`src/rtl/counter_cmd_sequencer.sv`:
```
// Command sequencer for the lab up/down counter: turns LOAD / UP-N / DOWN-N /
// HOLD-N requests into cycle-by-cycle en/dir/load/data pin activity.
//
// Handshake: a command is taken on the rising edge where cmd_valid && cmd_ready.
// cmd_ready is high only while IDLE, and cmd_op/cmd_arg are sampled on that edge
// only. cmd_valid is ignored in every other state.
module counter_cmd_sequencer #(
  parameter int WIDTH   = 4,
  parameter int MAX_VAL = 12
) (
  input  logic             clk,
  input  logic             rst,
  input  logic             cmd_valid,
  output logic             cmd_ready,
  input  logic [1:0]       cmd_op,
  input  logic [WIDTH-1:0] cmd_arg,
  input  logic [WIDTH-1:0] cnt_out,
  output logic             cnt_en,
  output logic             cnt_dir,
  output logic             cnt_load,
  output logic [WIDTH-1:0] cnt_data,
  output logic             done,
  output logic             sat,
  output logic             err,
  output logic             busy,
  output logic [2:0]       dbg_state
);

  typedef enum logic [2:0] {
    S_IDLE = 3'd0,
    S_LOAD = 3'd1,
    S_RUN  = 3'd2,
    S_WAIT = 3'd3,
    S_DONE = 3'd4
  } state_t;

  localparam logic [1:0]       OP_LOAD = 2'b00;
  localparam logic [1:0]       OP_UP   = 2'b01;
  localparam logic [1:0]       OP_HOLD = 2'b11;
  localparam logic [WIDTH-1:0] MAX_W   = WIDTH'(MAX_VAL);
  localparam logic [WIDTH-1:0] ONE_W   = WIDTH'(1);

  state_t           state_q, state_d;
  logic [WIDTH-1:0] remaining_q, remaining_d;
  logic             dir_q, dir_d;

  logic             cmd_ready_q, cmd_ready_d;
  logic             cnt_en_q, cnt_en_d;
  logic             cnt_dir_q, cnt_dir_d;
  logic             cnt_load_q, cnt_load_d;
  logic [WIDTH-1:0] cnt_data_q, cnt_data_d;
  logic             done_q, done_d;
  logic             sat_q, sat_d;
  logic             err_q, err_d;
  logic             busy_q, busy_d;

  logic             at_limit;

  // Next state, step counter and completion flags.
  always_comb begin
    state_d     = state_q;
    remaining_d = remaining_q;
    dir_d       = dir_q;
    sat_d       = 1'b0;
    err_d       = 1'b0;
    // Values above MAX_VAL (e.g. 15) never match either limit and keep running.
    at_limit    = dir_q ? (cnt_out == MAX_W) : (cnt_out == '0);

    case (state_q)
      S_IDLE: begin
        if (cmd_valid) begin
          if (cmd_op == OP_LOAD) begin
            if (cmd_arg > MAX_W) begin
              state_d = S_DONE;
              err_d   = 1'b1;
            end else begin
              state_d = S_LOAD;
            end
          end else if (cmd_arg == '0) begin
            state_d = S_DONE;
          end else if (cmd_op == OP_HOLD) begin
            state_d     = S_WAIT;
            remaining_d = cmd_arg;
          end else begin
            state_d     = S_RUN;
            remaining_d = cmd_arg;
            dir_d       = (cmd_op == OP_UP);
          end
        end
      end
      S_LOAD: state_d = S_DONE;
      S_RUN: begin
        // Saturation wins over the step count; that cycle's enable was a no-op.
        if (at_limit) begin
          state_d = S_DONE;
          sat_d   = 1'b1;
        end else if (remaining_q == ONE_W) begin
          state_d = S_DONE;
        end else begin
          remaining_d = remaining_q - ONE_W;
        end
      end
      S_WAIT: begin
        if (remaining_q == ONE_W) begin
          state_d = S_DONE;
        end else begin
          remaining_d = remaining_q - ONE_W;
        end
      end
      S_DONE:  state_d = S_IDLE;
      default: state_d = S_IDLE;
    endcase
  end

  // Moore decode of the next state so every output is a flop.
  always_comb begin
    cmd_ready_d = (state_d == S_IDLE);
    busy_d      = (state_d != S_IDLE);
    cnt_en_d    = (state_d == S_LOAD) || (state_d == S_RUN);
    cnt_load_d  = (state_d == S_LOAD);
    cnt_dir_d   = (state_d == S_RUN) && dir_d;
    cnt_data_d  = (state_d == S_LOAD) ? cmd_arg : '0;
    done_d      = (state_d == S_DONE);
  end

  always_ff @(posedge clk or posedge rst) begin
    if (rst) begin
      state_q     <= S_IDLE;
      remaining_q <= '0;
      dir_q       <= 1'b0;
      cmd_ready_q <= 1'b1;
      cnt_en_q    <= 1'b0;
      cnt_dir_q   <= 1'b0;
      cnt_load_q  <= 1'b0;
      cnt_data_q  <= '0;
      done_q      <= 1'b0;
      sat_q       <= 1'b0;
      err_q       <= 1'b0;
      busy_q      <= 1'b0;
    end else begin
      state_q     <= state_d;
      remaining_q <= remaining_d;
      dir_q       <= dir_d;
      cmd_ready_q <= cmd_ready_d;
      cnt_en_q    <= cnt_en_d;
      cnt_dir_q   <= cnt_dir_d;
      cnt_load_q  <= cnt_load_d;
      cnt_data_q  <= cnt_data_d;
      done_q      <= done_d;
      sat_q       <= sat_d;
      err_q       <= err_d;
      busy_q      <= busy_d;
    end
  end

  assign cmd_ready = cmd_ready_q;
  assign cnt_en    = cnt_en_q;
  assign cnt_dir   = cnt_dir_q;
  assign cnt_load  = cnt_load_q;
  assign cnt_data  = cnt_data_q;
  assign done      = done_q;
  assign sat       = sat_q;
  assign err       = err_q;
  assign busy      = busy_q;
  assign dbg_state = state_q;

endmodule
```
`config.mk`:
```
export PLATFORM = ihp-sg13g2
export DESIGN_NAME = counter_cmd_sequencer
export DESIGN_NICKNAME = d
export VERILOG_FILES = /design/src/rtl/counter_cmd_sequencer.sv
export SDC_FILE = /design/constraint.sdc
export NUM_CORES = 1
export LEC_CHECK = 0
export BUFFER_PORTS_ARGS = -buffer_cell sg13g2_buf_2
export CELL_PAD_IN_SITES_DETAIL_PLACEMENT = 1
export CELL_PAD_IN_SITES_GLOBAL_PLACEMENT = 1
export CORE_MARGIN = 25
export CORE_UTILIZATION = 36
export DETAILED_ROUTE_END_ITERATION = 7
export GPL_ROUTABILITY_DRIVEN = 0
export PLACE_DENSITY_LB_ADDON = 0.3
export SLEW_MARGIN = 10
export SYNTH_ARGS = -nofsm -noshare
export SYNTH_HDL_FRONTEND = slang
export SYNTH_SLANG_ARGS = --single-unit
```
`constraint.sdc`:
```
create_clock -name clk -period 0.9 [get_ports clk]
set_input_delay 0.09 -clock clk [delete_from_list [all_inputs] [get_ports clk]]
set_output_delay 0.09 -clock clk [all_outputs]
set_load 0.02 [all_outputs]
```
==> impl_metrics.csv, run 1 <==
group,metric,value,unit
status,status,"finished, violations left",
status,violations,"setup timing",
route,ant_nets,0,
placement,placed_area,0.002157,mm²
route,detail_route.vias_per_cell,5.528,
worst_setup_path,crit_fanout,5,
yosys,synth.top_cell.area_share,55.46,%
clock_network,path_clk_slew,0.07,ns
worst_setup_path,criticalPathCategory,"register to register",
worst_setup_path,cp_data_required_time,0.97,ns
die,nWellTaps,0,
finish,fin_util,53.98,%
route,routedWlPerCell,25.69,µm
clock_network,cts_tree,"done",
finish,antenna_cells,0,
clock_network,cts.sinks,19,
clock_network,clock_latency,0.20,ns
die,die_h,118.3,µm
worst_setup_path,max_stage_delay,0.19,ns
finish,num-nets-final,175,
placement,placedCellCount,147,
worst_setup_path,slowest_stage,"dfrbpq_2",
placement,port_buffers,27,
finish,final_common_cell,"buf_2",
finish,final_cell_mix,"39 x buf_2, 28 x buf_1, 14 x dfrbpq_1",
finish,fin_area,0.002348,mm²
finish,syn_to_final_growth,39.89,%
worst_setup_path,r2r_setup_slack,-0.12,ns
timing,setup_violations,14,
timing,tightest_slew,0.2683,ns
finish,drive_gt1_share,42.33,%
die,core,0.004349,mm²
worst_setup_path,cp-end-kind,"register",
yosys,syn_area,0.001678,mm²
yosys,synthCells,94,
route,vias,901,
pwr,p_leak,119.7,nW
worst_setup_path,crit_chain,"or2_2 -> or2_1 -> a21o_2 -> a21oi_2 -> and2_1",
yosys,synth-seq-cells,19,
timing,finalMaxSlewViolations,0,
grt,overflow,0,
grt,grt_pass1_vias,958,
placement,dpl.hpwl,3.300,mm
grt,antenna_found_initial,0,
worst_setup_path,rr_startpoint,"dbg_state[1]",
yosys,synth-seq-area-share,55.46,%
yosys,synth_cell_types,25,
hold_path,worst_hold_startpoint,"cmd_op[1]",
timing,slew_headroom,89.30,%
clock_network,cts_max_level,2,
worst_setup_path,worst_r2r_path_depth,5,
worst_setup_path,timing.rr.end,"cnt_data[0]",
timing,period_needed,1.017,ns
timing,setup_ws,-0.1171,ns
die,die_area,0.01399,mm²
timing,final.setup_skew,0.01428,ns
yosys,avgSynthCellArea,17.85,µm²
route,drt_iter0_markers,53,
timing,drv_fanout,0,
timing,rsz0062_at_grt,"true",
hold_path,hold_path_depth,4,
pwr,powerDensity,1483,mW/mm²
route,post-route-drc-count,0,
job,maxCapViolations,0,
route,dr.pass1.iters,4,
yosys,synth_area_leaders,"dfrbpq_1 55%, o21ai_1 5.4%, nor4_2 3.9%, nor2_1 3.5%, a21oi_1 3.2%",
pwr,vdd_drop_max,0.006951,V
yosys,synth_top_cell_by_area,"dfrbpq_1",
finish,layout.cells.non_filler,163,
die,io_pins,28,
timing,hold_viol,0,
worst_setup_path,start_kind,"register",
timing,fmax,0.9832,GHz
clock_network,cts_buffer_depth,2,
grt,grt_first_pass_wirelength,6.732,mm
route,wl,4.188,mm
clock_network,cts_made_buffers,5,
grt,grt_max_degree,9,
timing,fin_crit_sh,113.0,%
worst_setup_path,cp.arrival,1.09,ns
die,start_util,38.59,%
hold_path,hold_end,"dir_q",
hold_path,hp-class,"input pin to register",
yosys,syn-num-nets,107,
grt,track_usage,4.410,%
yosys,synthFlopType,"dfrbpq_1",
clock_network,root_buffer,"buf_2",
die,fp.dieW,118.3,µm
yosys,yosys_warnings,1,
placement,post-place-ws,-0.1073,ns
die,num_rows,17,
repair_timing:
action,CTS,global route
cloned,0,0
gates resized for setup,7,5
setup buffers,8,2
pin swaps,10,6
setup endpoints to repair,14,17
hold buffers,0,0
registers in the layout (all words and copies together) (netlist names):
register	count
cnt_data	4
remaining_q	4
dbg_state	2
busy	1
cmd_ready	1
cnt_dir	1
cnt_en	1
cnt_load	1
dir_q	1
done	1
err	1
sat	1
metal layers:
| layer | share of wire (%) | global-route usage [%] | vias up | wire [µm] |
|---|---|---|---|---|
| Metal5 | 0 | 0 | - | 0 |
| Metal3 | 42 | 6.528 | 15 | 1778 |
| Metal4 | 1.3 | 0 | 0 | 53 |
| Metal2 | 56 | 11.72 | 413 | 2356 |
| Metal1 | - | - | 473 | - |
worst max path at each step:
stage	start	to	slack (ns)	cells past startpoint
2_1_floorplan	dbg_state[0]	remaining_q[0]	-0.04	7
3_3_place_gp	dbg_state[1]	cnt_dir	-0.1	5
3_5_place_dp	cmd_arg[2]	busy	-0.11	7
4_1_cts	dir_q	busy	-0.12	5
5_1_grt	dir_q	cnt_data[0]	-0.20	7
6_report	dbg_state[1]	cnt_data[0]	-0.12	5
cell usage after synthesis (2+ instances only):
cell      count
a21oi_1       6
a21oi_2       3
a22oi_1       2
and2_1        5
dfrbpq_1     19
inv_1         6
nand2_1       5
nand2b_1      3
nand3b_1      2
nor2_1        8
nor2b_1       2
nor3_1        4
nor4_2        3
o21ai_1      10
or2_1         3
or3_1         4
critical path: cells and delay by family (launching register included):
family	cells	cell delay, ns
and+or+nand+nor	3	0.41
AOI/OAI and AO/OA	2	0.29
DFF	1	0.19
stage by stage:
stage	power (mW)	hold slack (ns)	setup TNS [ns]
5_1_grt	3.695	0.1235	-2.299
2_1_floorplan	2.427	0.1813	-0.1600
4_1_cts	3.441	0.1349	-1.212
6_report	3.481	0.1341	-1.201
3_5_place_dp	2.979	0.3123	-1.073
3_3_place_gp	2.919	0.3006	-0.8438
cells by family after synthesis:
family	after synthesis	share of synthesized area, %
AOI/OAI and AO/OA	22	13.40
xor gates and xnor gates	1	0.8649
buffers and inverters	9	4.433
DFF	19	55.46
and+or+nand+nor	43	25.84
power breakdown:
part | total [mW] | internal [mW] | switching, mW
Clock | 0.330 | 0.139 | 0.191
Combinational | 1.53 | 0.696 | 0.836
Sequential | 1.62 | 1.55 | 0.0715
Total | 3.48 | 2.38 | 1.10
final cells by class:
type / instances / area, µm²
fill: 316 / 2001
sequential: 19 / 939.9
multi-input combinational: 66 / 740.3
timing repair buffer: 63 / 558.8
clock buffer: 7 / 59.88
inverter: 7 / 43.55
clock inverter: 1 / 5.443
(Power assumes the default switching activity.)
==> inputs of run 2 (changes only) <==
- TNS_END_PERCENT: default -> 1
==> run 2 against run 1 <==
Net effect: the run still ends with setup timing unresolved; clock-buffer cell count unchanged; wire length up 1.7%; first-iteration DRC count down 5.7%; critical path type unchanged.
==> impl_metrics.csv, run 2 (same netlist as run 1, synthesis figures left out) <==
group,metric,value,unit
grt,overflow,0,
route,post-route-drc-count,0,
grt,antenna_found_initial,0,
status,status,"finished, violations left",
grt,grt_pass1_vias,955,
route,dr.pass1.iters,4,
route,detail_route.vias_per_cell,5.432,
pwr,finalPower,3.531,mW
die,io_pins,28,
placement,dpl.hpwl,3.424,mm
die,core,0.004349,mm²
timing,hold_viol,0,
clock_network,cts.sinks,19,
die,die_h,118.3,µm
worst_setup_path,start_kind,"register",
finish,multi_input_area,729.4,µm²
clock_network,path_clk_slew,0.07,ns
placement,placed_area,0.002159,mm²
worst_setup_path,cp-end-kind,"register",
job,maxCapViolations,0,
die,die_area,0.01399,mm²
finish,fillers,314,
die,start_util,38.59,%
die,fp.dieW,118.3,µm
pwr,powerDensity,1513,mW/mm²
worst_setup_path,path_delay_family,"simple AND/OR/NAND/NOR gates",
clock_network,clock_latency,0.20,ns
timing,final.setup_skew,0.01373,ns
worst_setup_path,timing.critical_path.buf_inv,2,
hold_path,hp-class,"input pin to register",
status,violations,"setup timing",
route,vias,880,
timing,period_needed,1.011,ns
grt,grt_first_pass_wirelength,6.516,mm
worst_setup_path,max_stage_delay,0.21,ns
timing,fmax,0.9887,GHz
route,ant_nets,0,
worst_setup_path,slowest_stage,"dfrbpq_2",
timing,rsz0062_at_grt,"true",
die,num_rows,17,
pwr,vdd_drop_max,0.008190,V
finish,syn_to_final_growth,39.03,%
worst_setup_path,crit_fanout,7,
route,drt_iter0_markers,50,
clock_network,cts_max_level,2,
worst_setup_path,cp_data_required_time,0.97,ns
timing,tightest_slew,0.2556,ns
placement,post-place-ws,-0.1646,ns
timing,fin_crit_sh,112.4,%
route,dr_wl_metal3,1.730,mm
worst_setup_path,criticalPathCategory,"register to register",
grt,grt_max_degree,9,
finish,fin_area,0.002333,mm²
clock_network,hold_buffers,0,
worst_setup_path,cp.arrival,1.08,ns
clock_network,root_buffer,"buf_2",
clock_network,cts_buffer_depth,2,
placement,port_buffers,27,
timing,setup_violations,14,
finish,final_common_cell,"buf_2",
timing,drv_fanout,0,
timing,slew_headroom,89.81,%
timing,setup_ws,-0.1114,ns
finish,final_cell_mix,"37 x buf_2, 29 x buf_1, 15 x dfrbpq_1",
timing,finalMaxSlewViolations,0,
pwr,p_leak,121.2,nW
finish,regArea,938.0,µm²
timing,fin_tns_setup,-0.9764,ns
clock_network,cts_made_buffers,5,
worst_setup_path,r2r_setup_slack,-0.11,ns
route,routedWlPerCell,26.29,µm
finish,drive_gt1_share,39.51,%
clock_network,cts_tree,"done",
route,wl_metal2,2.478,mm
finish,antenna_cells,0,
worst_setup_path,crit_chain,"nand2b_2 -> nor4_2 -> a21oi_2 -> inv_4 -> buf_8 -> o21ai_1 -> a22oi_1",
route,wl,4.259,mm
route,dr_wl_metal4,49,µm
finish,num-nets-final,174,
die,nWellTaps,0,
grt,track_usage,4.373,%
run 2: cell type report:
type	count	area share, %
flip-flops and latches	19	40.20
multi-input cells	66	31.26
repair buffers	62	23.87
clock buffers	7	2.566
inverters	7	1.866
clock inverters	1	0.2333
run 2: repair_timing:
| item | CTS | global route |
|---|---|---|
| setup endpoints to repair | 14 | 16 |
| setup buffers | 0 | 5 |
| pin swaps | 7 | 11 |
| resized for setup | 2 | 11 |
run 2: worst register-to-register path, stage by stage (launching register included):
cell and delay, ns:
dfrbpq_2 0.21, nand2b_2 0.13, nor4_2 0.17, a21oi_2 0.09, inv_4 0.07, buf_8 0.08
o21ai_1 0.06, a22oi_1 0.09
run 2: layer usage:
| layer | vias up | track usage (%) | share of wire (%) |
|---|---|---|---|
| Metal3 | 9 | 6.580 | 41 |
| Metal4 | 0 | 0 | 1.2 |
| Metal5 | - | 0 | 0 |
| Metal2 | 399 | 11.49 | 58 |
| Metal1 | 472 | - | - |
run 2: where the power goes:
group	switching, mW	internal, mW
combinational	0.838	0.747
sequential	0.0744	1.54
clock	0.189	0.139
run 2: path summary, 6_finish.rpt:
| path | from | to | cells past startpoint |
|---|---|---|---|
| hold / removal | cmd_op[1] | dir_q | 4 |
| min in group asynchronous | rst | dbg_state[0] | 3 |
| setup reg to reg | dbg_state[0] | remaining_q[2] | 7 |
| max in group asynchronous | rst | dbg_state[1] | 3 |
| hold reg to reg | remaining_q[3] | remaining_q[3] | 3 |
| setup / recovery | dbg_state[0] | remaining_q[2] | 7 |
run 2: metrics by stage:
stage,instances,hold WS (ns),utilization [%]
after floorplan,94,0.1765,-
after CTS,157,0.1104,51.44
after global placement,149,0.3340,49.65
after detailed placement,149,0.3353,49.65
final,162,0.1248,53.65
after global routing,162,0.1067,53.65
==> inputs of run 3 (changes only) <==
- PLACE_DENSITY_LB_ADDON: 0.3 -> 0.1
==> run 3 against run 2 <==
Net effect: critical path depth unchanged; power decreased by 3.5%; via count down 1.4%; sequential power barely moved; register-to-register slack barely moved; clock power down 6.1%; wire length is 6.2% lower; hold slack improved by 0.00092 ns; fmax decreased by 0.13%; critical path type unchanged; the flow still finishes with violations (setup timing); global-route usage fell by 0.44 points.
==> impl_metrics.csv, run 3 (same netlist as run 1, synthesis figures left out) <==
group,metric,value,unit
worst_setup_path,worst_r2r_path_depth,7,
worst_setup_path,cp.arrival,1.09,ns
worst_setup_path,timing.rr.end,"remaining_q[0]",
die,io_pins,28,
timing,fin_tns_setup,-1.047,ns
timing,fmax,0.9874,GHz
job,maxCapViolations,0,
pwr,powerDensity,1475,mW/mm²
timing,setup_ws,-0.1127,ns
grt,grt_pass1_vias,889,
finish,final_cell_mix,"35 x buf_2, 33 x buf_1, 15 x dfrbpq_1",
die,die_area,0.01399,mm²
worst_setup_path,cp_data_required_time,0.97,ns
finish,syn_to_final_growth,37.62,%
clock_network,cts_made_buffers,5,
timing,rsz0062_at_grt,"true",
pwr,vdd_drop_max,0.008215,V
worst_setup_path,crit_fanout,8,
die,die_h,118.3,µm
worst_setup_path,start_kind,"register",
route,drt_iter0_markers,46,
worst_setup_path,rr_startpoint,"dbg_state[0]",
clock_network,root_buffer,"buf_2",
pwr,p_leak,121.8,nW
clock_network,hold_buffers,0,
die,nWellTaps,0,
timing,slew_headroom,90.40,%
timing,period_needed,1.013,ns
grt,grt_first_pass_wirelength,5.925,mm
route,dr.pass1.iters,2,
placement,placedCellCount,151,
finish,num-nets-final,177,
grt,antenna_found_initial,0,
timing,finalMaxSlewViolations,0,
timing,tightest_slew,0.2408,ns
timing,final.setup_skew,0.007495,ns
clock_network,cts_max_level,2,
die,num_rows,17,
die,start_util,38.59,%
status,violations,"setup timing",
worst_setup_path,cp-end-kind,"register",
route,vias,868,
hold_path,hp-class,"input pin to register",
clock_network,clock_latency,0.20,ns
worst_setup_path,cp-startpoint,"dbg_state[0]",
die,core,0.004349,mm²
finish,layout.cells.non_filler,164,
clock_network,path_clk_slew,0.06,ns
route,post-route-drc-count,0,
die,fp.dieW,118.3,µm
grt,track_usage,3.929,%
timing,hold_viol,0,
clock_network,cts_buffer_depth,2,
placement,port_buffers,27,
finish,drive_gt1_share,35.37,%
finish,antenna_cells,0,
clock_network,cts.sinks,19,
worst_setup_path,criticalPathCategory,"register to register",
route,wl,3.993,mm
timing,setup_violations,14,
clock_network,cts_tree,"done",
timing,fin_crit_sh,112.5,%
status,status,"finished, violations left",
route,detail_route.vias_per_cell,5.293,
grt,overflow,0,
grt,grt_max_degree,9,
route,ant_nets,0,
worst_setup_path,cp-endpoint,"remaining_q[0]",
timing,drv_fanout,0,
route,routedWlPerCell,24.35,µm
worst_setup_path,r2r_setup_slack,-0.11,ns
finish,final_common_cell,"buf_2",
placement,dpl.hpwl,3.216,mm
==> run 3: cell types whose count changed in the layout (fill, tap and decap cells not counted), moves of 2 or more <==
cell	change
buf_1	+4
buf_2	-2
buf_4	+2
buf_8	-2
==> run 3: repair_timing <==
item | CTS | global route
pin swaps | 12 | 8
setup endpoints to repair | 14 | 16
gates resized for setup | 6 | 3
endpoints found under the hold margin | 0 | 0
setup buffers | 4 | 2
==> run 3: how the worst min path moves through the flow <==
stage | endpoint | depth (start not counted) | startpoint | slack, ns
after CTS | dir_q | 4 | cmd_op[1] | 0.12
after floorplan | cnt_data[0] | 1 | cmd_arg[0] | 0.18
final | dir_q | 4 | cmd_op[1] | 0.13
after detailed placement | cnt_load | 1 | cnt_load | 0.33
after global routing | dir_q | 4 | cmd_op[1] | 0.11
after global placement | cnt_load | 1 | cnt_load | 0.33
==> run 3: critical path, cell delays in order, from the launching register on <==
cell	delay, ns
dfrbpq_2	0.21
nand2b_2	0.13
nor4_2	0.18
a21oi_2	0.08
inv_4	0.07
buf_2	0.08
o21ai_1	0.05
o21ai_1	0.08
==> run 3: cell type report <==
class	instances	area, µm²
clock inverters	1	5.443
clock buffers	6	52.62
inverters	7	43.55
multi-input cells	66	713.1
flip-flops and latches	19	938.0
fillers	321	2039
repair buffers	65	557.0
==> run 3: routing by layer <==
layer / GRT usage, % / wire length (µm) / up-vias
Metal5: 0 / 0 / -
Metal4: 0 / 55 / 0
Metal3: 5.684 / 1563 / 14
Metal2: 10.62 / 2374 / 378
Metal1: - / - / 476
==> run 3: stage by stage <==
| step | cell area (µm²) | setup slack [ns] | hold slack, ns | power (mW) | util, % |
|---|---|---|---|---|---|
| 6_report | 2310 | -0.1127 | 0.1257 | 3.407 | 53.11 |
| 5_1_grt | 2310 | -0.1899 | 0.1129 | 3.619 | 53.11 |
| 4_1_cts | 2283 | -0.08668 | 0.1226 | 3.386 | 52.48 |
| 3_5_place_dp | 2159 | -0.1305 | 0.3343 | 2.966 | 49.65 |
| 3_3_place_gp | 2159 | -0.1250 | 0.3342 | 2.909 | 49.65 |
| 2_1_floorplan | 1695 | -0.04272 | 0.1765 | 2.422 | - |
==> run 3: where the power goes <==
part | switching [mW] | internal [mW] | total, mW
logic | 0.810 | 0.673 | 1.48
clock network | 0.180 | 0.126 | 0.307
registers | 0.0713 | 1.55 | 1.62
